===== config.mk =====
export PLATFORM = asap7
export DESIGN_NAME = serial_addsub_ctrl
export DESIGN_NICKNAME = d
export VERILOG_FILES = /design/src/rtl/serial_addsub_ctrl.sv
export SDC_FILE = /design/constraint.sdc
export NUM_CORES = 1
export LEC_CHECK = 0
export ABC_AREA = 1
export BUFFER_PORTS_ARGS = -buffer_cell BUFx2_ASAP7_75t_R
export CORE_MARGIN = 1.2
export CORE_UTILIZATION = 56
export CORNER = BC
export CTS_BUF_LIST = BUFx16f_ASAP7_75t_R
export DETAILED_ROUTE_END_ITERATION = 6
export HOLD_SLACK_MARGIN = 6.0
export PLACE_DENSITY = 0.78
export SLEW_MARGIN = 10
export SYNTH_ARGS = -nofsm -noshare
export SYNTH_HDL_FRONTEND = slang
export SYNTH_SLANG_ARGS = --single-unit

===== constraint.sdc =====
# times in ps, capacitances in fF
create_clock -name clk -period 390 [get_ports clk]
set_clock_uncertainty 20 [all_clocks]
set_input_delay 0 -clock clk [delete_from_list [all_inputs] [get_ports clk]]
set_output_delay 0 -clock clk [all_outputs]
set_load 5 [all_outputs]

===== src/rtl/serial_addsub_ctrl.sv =====
`default_nettype none
// ==== serial_addsub_ctrl : bit-serial WIDTH-bit add/sub sequencer driving a fas cell (rev 1.0) ====
// ==== Optional OVERFLOW_EN macro adds the signed-overflow output ovf                            ====
module serial_addsub_ctrl #(
   parameter int WIDTH = 8
) (
   input  logic             clk,
   input  logic             rst_n,
   input  logic             start,
   input  logic [WIDTH-1:0] op_a,
   input  logic [WIDTH-1:0] op_b,
   input  logic             add_nsub,
   output logic             busy,
   output logic             done,
   output logic [WIDTH-1:0] result,
   output logic             carry_out,
   output logic             fa_a,
   output logic             fa_b,
   output logic             fa_cin,
   output logic             fa_ans,
   input  logic             fa_s,
   input  logic             fa_cout
`ifdef OVERFLOW_EN
   ,output logic            ovf
`endif
);

   localparam int CNT_W = (WIDTH > 1) ? $clog2(WIDTH) : 1;

   typedef enum logic [1:0] {
      IDLE = 2'd0,
      RUN  = 2'd1,
      DONE = 2'd2
   } state_t;

   state_t           state;
   state_t           state_nxt;
   logic [WIDTH-1:0] a_sh;
   logic [WIDTH-1:0] b_sh;
   logic             op_l;
   logic             carry;
   logic [CNT_W-1:0] cnt;
   logic             last;

   assign last   = (cnt == CNT_W'(WIDTH - 1));
   assign fa_cin = carry;
   assign fa_ans = op_l;

   always_ff @(posedge clk or negedge rst_n) begin
      if (!rst_n) state <= IDLE;
      else        state <= state_nxt;
   end

   always_comb begin
      state_nxt = state;
      busy      = 1'b0;
      done      = 1'b0;
      fa_a      = 1'b0;
      fa_b      = 1'b0;
      case (state)
         IDLE: begin
            if (start) state_nxt = RUN;
         end
         RUN: begin
            busy = 1'b1;
            fa_a = a_sh[0];
            fa_b = b_sh[0];
            if (last) state_nxt = DONE;
         end
         DONE: begin
            busy      = 1'b1;
            done      = 1'b1;
            state_nxt = IDLE;
         end
         default: state_nxt = IDLE;
      endcase
   end

`ifdef OVERFLOW_EN
   logic cin_msb;

   // Signed overflow is carry-into-MSB xor carry-out; the same holds for the borrow chain.
   assign ovf = cin_msb ^ carry_out;
`endif

   always_ff @(posedge clk or negedge rst_n) begin
      if (!rst_n) begin
         a_sh      <= '0;
         b_sh      <= '0;
         op_l      <= 1'b0;
         carry     <= 1'b0;
         cnt       <= '0;
         result    <= '0;
         carry_out <= 1'b0;
`ifdef OVERFLOW_EN
         cin_msb   <= 1'b0;
`endif
      end else begin
         case (state)
            IDLE: begin
               if (start) begin
                  a_sh  <= op_a;
                  b_sh  <= op_b;
                  op_l  <= add_nsub;
                  carry <= 1'b0;
                  cnt   <= '0;
               end
            end
            RUN: begin
               result <= {fa_s, result[WIDTH-1:1]};
               a_sh   <= a_sh >> 1;
               b_sh   <= b_sh >> 1;
               carry  <= fa_cout;
               cnt    <= cnt + 1'b1;
               if (last) begin
                  carry_out <= fa_cout;
`ifdef OVERFLOW_EN
                  cin_msb   <= carry;
`endif
               end
            end
            default: ;
         endcase
      end
   end

endmodule
`default_nettype wire


-- Yosys cells after proc, flatten, opt, wreduce, memory -nomap -nowiden
Cells that the tools add are included.
- add/subtract/negate cells: 1
- equal/unequal tests: 5
- muxes and demuxes: 15
- reductions and logical operators: 7
- operators by type and width (cell ; count):
    $pmux 8 s2 ; 2
    $mux 8 ; 2
    $reduce_and 2->1 ; 4
    $pmux 3 s2 ; 1
    $mux 1 ; 5
    $mux 2 ; 2
    $ne 2x2->1 const B ; 2
    $pmux 2 s2 ; 1
    $add 3x1->3 const B ; 1
    $eq 3x3->1 const B ; 1
    $mux 3 ; 1
    $eq 2x1->1 const B ; 1
    $eq 2x2->1 const B ; 1
    $logic_not 2->1 ; 1
    $pmux 1 s2 ; 1
    $reduce_bool 2->1 ; 1
    $reduce_or 2->1 ; 1
- flip-flop bits (word level): 32
- input bits: 22
- output and inout port bits: 15
- logic and storage cells: 36

-- Depth between registers and ports, before layout
Gate-level depths: netlist (run 1).
- word-level depth: 3
- gate-level depth with buffers: 6
- depth with buffers taken out: 4

-- Worst setup path before layout (run 1)
OpenSTA, ideal clock, no wires.
- kind: reg-to-reg
- start point: register state[1]
- end point: register a_sh[1]
- setup time: 15.0 ps
- arrival: 143.5 ps
- data required time: 355.0 ps
- path slack: 211.5 ps
- cell stages (with the launch flop): 7
- buffers on the path: 2
- clock period less this slack: 178.5 ps
- cell sequence: DFFASRHQNx1 > BUFx6f > INVx6 > AOI21x1 > BUFx6f > NOR2x1 > AOI21x1
- cells in the longest elaborated chain, start to end: 3
- elaborated cells between the ends (all ways): 6
- those cells by class: eq/ne: 2; mux: 1; reduce/logical: 3
- RTL lines (item ; line ; text):
    start, declared ; 36 ; state_t state;
    start signal, assigned ; 51 ; else state <= state_nxt;
    $eq 2x1->1 / $logic_not 2->1 (equally long branches) ; 99 ; case (state)
    $reduce_bool 2->1 (no line) / $ne 2x2->1 (equally long branches) ; n/a ;
    $reduce_and 2->1 (no line) ; n/a ;
    end signal, assigned ; 102 ; a_sh <= op_a;
    end signal, assigned ; 111 ; a_sh <= a_sh >> 1;
    end, declared ; 38 ; logic [WIDTH-1:0] a_sh;
Several ways; a longest one is shown, not always the timed one.
A chain may end at the register's enable or synchronous reset.

-- Final worst setup path (run 1)
- start point: register state[0]
- end point: output port fa_a
- cells in the longest elaborated chain, start to end: 2
- RTL lines (item ; line ; text):
    $eq 2x1->1 ; 60 ; case (state)
    $mux 1 ; 60 ;
    end, declared ; 17 ; output logic fa_a,
Every way passes these cells.

==> flow_summary_export.csv, run 1 <==
group,metric,value,unit
run_status,status,"complete, no violations",
setup_path,ff2ff_path_depth,7,
clock_tree,cts_setup_buffers,0,
synth,async_reset_ff_share,100,%
global_route,grt_pass1_vias,2088,
sta,fin_crit_sh,66.1,%
synth,yosys.area.top_type,"DFFASRHQNx1",
synth,synth_cells,193,
synth,synth_most_common_cell,"NOR2x1",
synth,synth-seq-cells,32,
routing,vias,2132,
sta,report.final.slew_viol_count,0,
clock_tree,htreeDepth,2,
setup_path,arrival,238,ps
synth,yosysTopAreaCellShare,44.9,%
floorplan,fp.dieArea,87.4,sq um
global_route,grt_first_pass_wirelength,909,microns
sta,setup_violations,0,
layout,antennaDiodeCount,0,
synth,synth.avg_cell_area,0.140,sq um
hold_path,whs_endpoint,"state[0]",
layout,postLayoutCellArea,39.7,sq um
setup_path,critical_path_buf_inv_count,3,
setup_path,path_cells,"BUFx3, INVx2, NAND2x2, NOR2x1, BUFx2",
synth,synth_common_cells,"NOR2x1, DFFASRHQNx1, INVx1",
routing,first_pass_iters,4,
clock_tree,cts.repair.resized,0,
floorplan,num_rows,25,
sta,tns,0,ps
hold_path,whs_path_depth,5,
pwr,p_leak,19.2,nW
clock_tree,numCtsBuffers,5,
placement,place.gp.congestion,0.518,
clock_tree,cts_root_buf,"BUFx16f",
setup_path,r2r-start,"state[0]",
setup_path,critical_path.slowest_cell,"NAND2x2",
global_route,overflow,0,
routing,postRouteAntennaNets,0,
synth,seq_area_frac_synth,44.9,%
setup_path,timing.rr.end,"b_sh[2]",
clock_tree,clock_sinks,32,
layout,drive_gt1_share,39.7,%
pwr,p_per_area,24100,nW/um^2
sta,min_period,258,ps
synth,synth_cell_type_count,22,
clock_tree,clk_pin_slew_worst_paths,7,ps
sta,fmax,3880,MHz
clock_tree,clock_latency,31,ps
setup_path,critPathMaxFanout,35,
setup_path,timing.critical_path.required,370,ps
sta,rsz0062_at_grt,"false",
setup_path,cpLargestDelayFamily,"simple AND/OR/NAND/NOR gates",
setup_path,crit_path_start_kind,"flop",
global_route,grt_max_degree,36,
sta,tightest_slew,147,ps
floorplan,io-pin-count,37,
layout,fin_util,85.9,%
sta,relSlewSlack,54.1,%
routing,drt_wl_total,551,microns
synth,ys_top_cells_by_area,"DFFASRHQNx1, NOR2x1, NOR3x1, NAND2x1, AOI21x1",
placement,place_area,31.8,sq um
global_route,grt.total_usage,8.16,%
routing,drtIter0Drc,27,
floorplan,die_h,9.35,microns
setup_path,slowest_delay,60,ps
hold_path,min_path_type,"in2reg",
setup_path,reg2reg_slack,136,ps
layout,syn2layout_area_growth,47.0,%
sta,hold_viol,0,
placement,hpwl,309,microns
clock_tree,clock_path_buffers,2,
routing,viasPerCell,5.40,
routing,wire_per_inst,1.39,microns
hold_path,hold_start,"start",
floorplan,coreArea,46.3,sq um
routing,drc,0,
floorplan,start_util,58.4,%
synth,synth_area,27.0,sq um
synth,synthFlopType,"DFFASRHQNx1",
clock_tree,cts_tree,"built",
run,drv_cap,0,
placement,portBuffers,36,
setup_path,worstSetupPathType,"reg2out",
layout,fillers,184,
layout,nets,367,
pwr,ir_worst_vdd,7.20,mV
setup_path,setup.worst_path.end_class,"primary output",
floorplan,die_w,9.35,microns
synth,yosysWarnings,1,
[layout by cell type, fill, tap and decap left out, types with 2 or more instances in the layout]
cell and instances:
AO21x1 8, NOR3x1 15, DFFASRHQNx1 32, NOR2x1 43, AOI21x1 15, INVx2 2, OAI22x1 4, OAI21x1 4
BUFx16f 5, TIEHIx1 32, BUFx2 122, NAND2x1 22, INVx1 32
[report_power, final]
part           total (mW)  internal [mW]  switching [mW]
Combinational       0.526          0.231           0.295
Sequential          0.261          0.209          0.0517
Clock               0.171          0.118          0.0529
Total               0.957          0.557           0.400
[area by class of cell]
class	count	area [sq um]	share of cell area, %
multi-input cells	117	12.3	31.0
flip-flops and latches	32	12.1	30.5
repair buffers	124	9.19	23.1
clock buffers	5	1.60	4.04
inverters	33	1.53	3.85
well taps	50	1.46	3.67
tie cells	32	1.40	3.52
clock inverters	2	0.102	0.257
[metrics by stage]
stage	hold WS [ps]	std cells	worst slack (ps)	power [mW]
2_1_floorplan	-36.9	224	211	0.638
5_1_grt	7.89	395	122	0.989
3_5_place_dp	-7.79	302	169	0.694
4_1_cts	6.29	395	140	0.950
6_report	7.62	395	132	0.957
3_3_place_gp	-7.75	301	153	0.687
[worst max path at each step]
stage / startpoint / endpoint / slack (ps) / cells past startpoint
after floorplan: state[1] / a_sh[1] / 211 / 6
after global placement: state[1] / a_sh[3] / 153 / 4
after detailed placement: state[0] / b_sh[5] / 169 / 5
after CTS: state[0] / fa_a / 140 / 5
after global routing: state[0] / fa_a / 122 / 5
final: state[0] / fa_a / 132 / 5
[worst reg2reg max path, stage delays in order (launching register included)]
cell	delay, ps
DFFASRHQNx1	38
BUFx3	34
INVx2	21
NAND2x2	61
NAND2x1	25
BUFx2	20
AOI21x1	8
BUFx2	14
[kinds of logic after synthesis]
kind of cell,count (synthesis),share of synthesized area (%)
xor gates and xnor gates,1,0.593
AOI/OAI and AO/OA,32,13.3
other,1,0.162
and+or+nand+nor,84,31.7
DFF,32,44.9
buffers and inverters,43,9.38
[layer usage]
layer  vias to the layer above  track usage, %  wire (microns)
M1                         857               -               -
M2                        1148            15.8             194
M3                          95            18.1             301
M4                          32            2.38              28
M5                           0            3.15              26
M6                           0               0               0
M7                           -               0               0
[what timing repair did]
item                                    4_1_cts  5_1_grt
endpoints found under the setup margin        0        0
endpoints found under the hold margin        53        0
hold buffers                                 86        0
[flip-flops by register name, summed over array words and instances (netlist names)]
register,cells
carry_out,1
cnt,3
state,2
fa_ans,1
a_sh,8
b_sh,8
result,8
fa_cin,1
Power figures use the tool's default switching activity.
==> run 2, diff against run 1 <==
--- a/config.mk
+++ b/config.mk
@@ -5,15 +5,15 @@
 export SDC_FILE = /design/constraint.sdc
 export NUM_CORES = 1
 export LEC_CHECK = 0
-export ABC_AREA = 1
+export ABC_AREA = 0
 export BUFFER_PORTS_ARGS = -buffer_cell BUFx2_ASAP7_75t_R
 export CORE_MARGIN = 1.2
-export CORE_UTILIZATION = 56
+export CORE_UTILIZATION = 55
 export CORNER = BC
 export CTS_BUF_LIST = BUFx16f_ASAP7_75t_R
 export DETAILED_ROUTE_END_ITERATION = 6
 export HOLD_SLACK_MARGIN = 6.0
-export PLACE_DENSITY = 0.78
+export PLACE_DENSITY = 0.77
 export SLEW_MARGIN = 10
 export SYNTH_ARGS = -nofsm -noshare
 export SYNTH_HDL_FRONTEND = slang
==> constraint.sdc (replaced) <==
# times in ps, capacitances in fF
create_clock -name clk -period 240 [get_ports clk]
set_clock_uncertainty 20 [all_clocks]
set_input_delay 0 -clock clk [delete_from_list [all_inputs] [get_ports clk]]
set_output_delay 0 -clock clk [all_outputs]
set_load 5 [all_outputs]
==> run 2 against run 1 <==
Final area fell by 12%; total power rose by 45%; worst setup slack got worse by 110 ps; cell count fell by 12%; clock power rose by 65%; combinational power rose by 30%; sequential power rose by 62%; via count fell by 3.9%; sequential share of layout area rose by 4.0 points; critical endpoint is now busy.
==> flow_summary_export.csv, run 2 <==
group,metric,value,unit
placement,dp_cells,270,
setup_path,r2r-start,"state[1]",
pwr,switching_share,37.1,%
clock_tree,numCtsBuffers,5,
sta,fin_crit_sh,89.6,%
global_route,busiest_layer,"M3",
synth,synth-seq-cells,32,
clock_tree,clock_sinks,32,
routing,wire_per_inst,1.48,microns
clock_tree,cts_root_buf,"BUFx16f",
pwr,p_clk_share,20.4,%
synth,async_reset_ff_share,100,%
pwr,p_int,875,uW
global_route,grt_pass1_vias,1976,
routing,drc,0,
setup_path,reg2reg_slack,29,ps
layout,drive_gt1_share,50.0,%
pwr,ir_worst_vdd,8.59,mV
layout,layout.cells.non_filler,346,
synth,synth_cell_type_count,26,
setup_path,worstSetupPathType,"reg2out",
global_route,overflow,0,
clock_tree,cts_setup_buffers,0,
setup_path,ff2ff_path_depth,4,
sta,setup_violations,0,
global_route,m2_usage,15.8,%
synth,synth_common_cells,"DFFASRHQNx1, INVx1, OR3x1",
setup_path,crit_path_start_kind,"flop",
global_route,grt_util_m3,18.6,%
floorplan,die_h,9.04,microns
floorplan,start_util,56.9,%
global_route,grt_max_degree,33,
pwr,power,1.39,mW
setup_path,timing.rr.end,"b_sh[6]",
run_status,status,"complete, no violations",
setup_path,timing.critical_path.required,220,ps
clock_tree,cts_tree,"built",
floorplan,coreArea,42.7,sq um
placement,hpwl,310,microns
placement,place.gp.congestion,0.499,
clock_tree,clk_pin_slew_worst_paths,8,ps
placement,portBuffers,36,
global_route,use_m4,3.47,%
synth,synth.avg_cell_area,0.147,sq um
routing,drt_wl_total,512,microns
sta,tightest_slew,104,ps
setup_path,arrival,195,ps
routing,drtIter0Drc,65,
routing,first_pass_iters,3,
floorplan,die_w,9.04,microns
synth,synthFlopType,"DFFASRHQNx1",
floorplan,fp.dieArea,81.8,sq um
synth,yosys.area.top_type,"DFFASRHQNx1",
pwr,p_sw,517,uW
synth,ys_top_cells_by_area,"DFFASRHQNx1, OR3x1, AOI21x1, OA211x2, INVx1",
synth,synth_cells,165,
setup_path,setup.worst_path.end_class,"primary output",
pwr,p_leak,17.1,nW
sta,rsz0062_at_grt,"false",
sta,fmax,4650,MHz
layout,antennaDiodeCount,0,
clock_tree,htreeDepth,2,
setup_path,critPathMaxFanout,23,
setup_path,crit_start,"state[1]",
run,drv_cap,0,
synth,yosysWarnings,1,
routing,postRouteAntennaNets,0,
sta,report.final.slew_viol_count,0,
routing,vias,2048,
clock_tree,clock_path_buffers,2,
setup_path,crit_end,"busy",
synth,synth_area,24.3,sq um
hold_path,min_path_type,"in2reg",
sta,tns,0,ps
floorplan,io-pin-count,37,
pwr,p_per_area,39600,nW/um^2
layout,top_regs,"a_sh x8, b_sh x8, result x8",
layout,layout_commonest_cell,"BUFx2",
placement,place_area,28.4,sq um
layout,postLayoutCellArea,35.1,sq um
layout,final_cell_mix,"BUFx2, DFFASRHQNx1, TIEHIx1",
layout,nets,319,
pwr,p_comb_share,49.3,%
synth,yosysTopAreaCellShare,50.0,%
floorplan,num_rows,24,
sta,relSlewSlack,67.4,%
sta,hold_viol,0,
pwr,sequentialPowerShare,30.3,%
routing,viasPerCell,5.92,
global_route,grt.total_usage,8.26,%
sta,min_period,215,ps
global_route,grt_first_pass_wirelength,847,microns
synth,seq_area_frac_synth,50.0,%
synth,synth_most_common_cell,"DFFASRHQNx1",
layout,syn2layout_area_growth,44.7,%
clock_tree,clock_latency,31,ps
-- run 2: worst min path at each step --
| stage | start | to | slack [ps] | depth (start not counted) |
|---|---|---|---|---|
| floorplan | rst_n | a_sh[0] | -37 | 0 |
| global placement | add_nsub | fa_ans | -5 | 2 |
| detailed placement | add_nsub | fa_ans | -5 | 2 |
| CTS | fa_s | result[7] | 8 | 6 |
| global route | fa_s | result[7] | 9 | 6 |
| finish | fa_s | result[7] | 9 | 6 |
-- run 2: metal layers --
| layer | up-vias | wire (microns) |
|---|---|---|
| M2 | 1095 | 160 |
| M4 | 27 | 59 |
| M3 | 144 | 275 |
| M5 | 0 | 17 |
| M6 | 0 | 0 |
| M1 | 782 | - |
| M7 | - | 0 |
-- run 2: worst max-delay path, stage by stage (launching register included) --
cell         delay, ps
DFFASRHQNx1         69
AND2x2              47
OR2x2               26
BUFx2               19
-- run 2: area by class of cell --
| class | instances | area, sq um |
|---|---|---|
| repair buffers | 106 | 7.76 |
| multi-input cells | 89 | 9.20 |
| fillers | 200 | 7.57 |
| clock inverters | 3 | 0.175 |
| tie cells | 32 | 1.40 |
| clock buffers | 5 | 1.60 |
| flip-flops and latches | 32 | 12.1 |
| inverters | 31 | 1.46 |
| well taps | 48 | 1.40 |
-- run 2: power by group through the flow --
stage	Combinational (mW)	Clock (mW)	Sequential [mW]
after global placement	0.633	0	0.422
after floorplan	0.601	0	0.404
after CTS	0.682	0.285	0.421
after global routing	0.714	0.292	0.427
final	0.686	0.283	0.422
after detailed placement	0.641	0	0.424
-- run 2: per-stage QoR --
| step | util [%] | worst slack, ps | hold slack [ps] |
|---|---|---|---|
| 2_1_floorplan | - | 69.1 | -36.9 |
| 3_3_place_gp | 66.5 | 46.1 | -4.83 |
| 3_5_place_dp | 66.5 | 43.6 | -4.90 |
| 4_1_cts | 82.3 | 26.0 | 7.82 |
| 5_1_grt | 82.3 | 20.7 | 8.86 |
| 6_report | 82.3 | 24.9 | 9.06 |
-- run 2: cell families after synthesis --
family	Yosys count	share of synthesized area, %
AO/OA/AOI/OAI	53	24.4
flip-flops	32	50.0
AND/OR/NAND/NOR	36	13.5
buffers and inverters	43	12.0
other	1	0.180
-- run 2: repair_timing --
item | CTS | global route
hold endpoints to repair | 55 | 0
hold buffers | 68 | 0
gates resized for setup | 0 | 0
==> run 3, diff against run 2 <==
--- a/config.mk
+++ b/config.mk
@@ -7,13 +7,15 @@
 export LEC_CHECK = 0
 export ABC_AREA = 0
 export BUFFER_PORTS_ARGS = -buffer_cell BUFx2_ASAP7_75t_R
+export CELL_PAD_IN_SITES_DETAIL_PLACEMENT = 2
+export CELL_PAD_IN_SITES_GLOBAL_PLACEMENT = 2
 export CORE_MARGIN = 1.2
-export CORE_UTILIZATION = 55
+export CORE_UTILIZATION = 37
 export CORNER = BC
 export CTS_BUF_LIST = BUFx16f_ASAP7_75t_R
 export DETAILED_ROUTE_END_ITERATION = 6
 export HOLD_SLACK_MARGIN = 6.0
-export PLACE_DENSITY = 0.77
+export PLACE_DENSITY = 0.78
 export SLEW_MARGIN = 10
 export SYNTH_ARGS = -nofsm -noshare
 export SYNTH_HDL_FRONTEND = slang
==> run 3 against run 2 <==
Die area up 35%; critical endpoint unchanged; clock power increased by 1%; highest routed layer unchanged; total power increased by 1.8%; via count grew 4.9%; combinational power is 2% higher; largest cell class unchanged; global-route usage up 0.061 points; largest power group unchanged; non-clock buffer count did not move; critical path type unchanged; cell count up 2.9%; sequential power is 1% higher; routed wire length is 39% higher.
==> flow_summary_export.csv, run 3 (synthesized netlist as in run 2, its figures left out) <==
group,metric,value,unit
pwr,p_per_area,40000,nW/um^2
pwr,ir_worst_vdd,6.98,mV
layout,postLayoutCellArea,35.4,sq um
setup_path,timing.rr.end,"a_sh[0]",
floorplan,die_h,10.5,microns
clock_tree,hold_buffers,67,
sta,setup_violations,0,
clock_tree,clk_pin_slew_worst_paths,8,ps
pwr,power,1.42,mW
setup_path,r2r-start,"state[1]",
layout,top_regs,"a_sh x8, b_sh x8, result x8",
layout,layout.cells.non_filler,356,
setup_path,worstSetupPathType,"reg2out",
setup_path,timing.critical_path.required,220,ps
clock_tree,cts.repair.resized,0,
global_route,grt_max_degree,33,
routing,viasPerCell,6.04,
setup_path,reg2reg_slack,33,ps
routing,first_pass_iters,3,
sta,relSlewSlack,63.9,%
placement,portBuffers,36,
floorplan,fp.dieArea,110,sq um
hold_path,min_path_type,"in2async",
setup_path,ff2ff_path_depth,3,
placement,dp_cells,281,
routing,drc,0,
global_route,grt_first_pass_wirelength,1.15,mm
routing,postRouteAntennaNets,0,
routing,wire_per_inst,2.00,microns
floorplan,num_rows,29,
clock_tree,cts_tree,"built",
sta,tightest_slew,115,ps
setup_path,setup.worst_path.end_class,"primary output",
floorplan,die_w,10.5,microns
run,drv_cap,0,
sta,tns,0,ps
setup_path,critPathMaxFanout,23,
placement,dp_slack,41.2,ps
clock_tree,numCtsBuffers,5,
routing,drt_wl_total,713,microns
clock_tree,clock_sinks,32,
layout,nets,319,
placement,hpwl,385,microns
routing,vias,2149,
sta,report.final.slew_viol_count,0,
sta,rsz0062_at_grt,"false",
layout,drive_gt1_share,50.0,%
sta,fin_crit_sh,91.4,%
setup_path,crit_path_start_kind,"flop",
placement,place_area,28.8,sq um
layout,layout_commonest_cell,"BUFx2",
clock_tree,clock_path_buffers,2,
setup_path,arrival,199,ps
floorplan,coreArea,63.0,sq um
layout,final_cell_mix,"BUFx2, DFFASRHQNx1, TIEHIx1",
global_route,overflow,0,
global_route,grt_pass1_vias,2172,
layout,antennaDiodeCount,0,
run_status,status,"complete, no violations",
clock_tree,cts_root_buf,"BUFx16f",
clock_tree,cts_setup_buffers,0,
routing,drtIter0Drc,36,
sta,fmax,4560,MHz
sta,min_period,219,ps
global_route,grt.total_usage,8.32,%
clock_tree,htreeDepth,2,
clock_tree,clock_latency,31,ps
pwr,p_leak,17.1,nW
layout,syn2layout_area_growth,45.9,%
placement,place.gp.congestion,0.509,
floorplan,io-pin-count,37,
sta,layout_setup_ws,20.6,ps
floorplan,start_util,38.5,%
sta,hold_viol,0,
## run 3: area by class of cell
class / instances / area (sq um)
fillers: 478 / 27.6
flip-flops and latches: 32 / 12.1
multi-input cells: 89 / 9.20
repair buffers: 106 / 7.77
well taps: 58 / 1.69
clock buffers: 5 / 1.60
inverters: 31 / 1.46
tie cells: 32 / 1.40
clock inverters: 3 / 0.175
## run 3: worst max path at each step
stage / from / endpoint / slack (ps)
after floorplan: state[0] / a_sh[1] / 69
after global placement: state[1] / b_sh[2] / 45
after detailed placement: state[1] / a_sh[4] / 41
after CTS: state[1] / busy / 21
after global routing: state[1] / busy / 15
final: state[1] / busy / 21
## run 3: stage by stage
step | hold slack [ps] | utilization (%)
final | 9.68 | 56.2
after global routing | 11.3 | 56.2
after CTS | 7.46 | 56.2
after detailed placement | -4.42 | 45.7
after global placement | -5.13 | 45.7
after floorplan | -36.9 | -
## run 3: layer usage
layer | global-route usage [%] | wire (microns)
M2 | 17.8 | 264
M3 | 17.6 | 373
M4 | 2.70 | 51
M5 | 2.05 | 23
M6 | 0 | 0
M7 | 0 | 0
## run 3: power breakdown
group | switching (mW) | leakage (nW) | total [mW] | internal (mW)
clock | 0.0939 | 1.73 | 0.287 | 0.193
sequential | 0.0807 | 3.75 | 0.427 | 0.346
combinational | 0.368 | 11.7 | 0.703 | 0.335
total | 0.542 | 17.1 | 1.42 | 0.875
## run 3: critical path, cell delays in order (launching register included)
cell	delay [ps]
DFFASRHQNx1	69
AND2x2	46
OR2x2	27
BUFx2	19
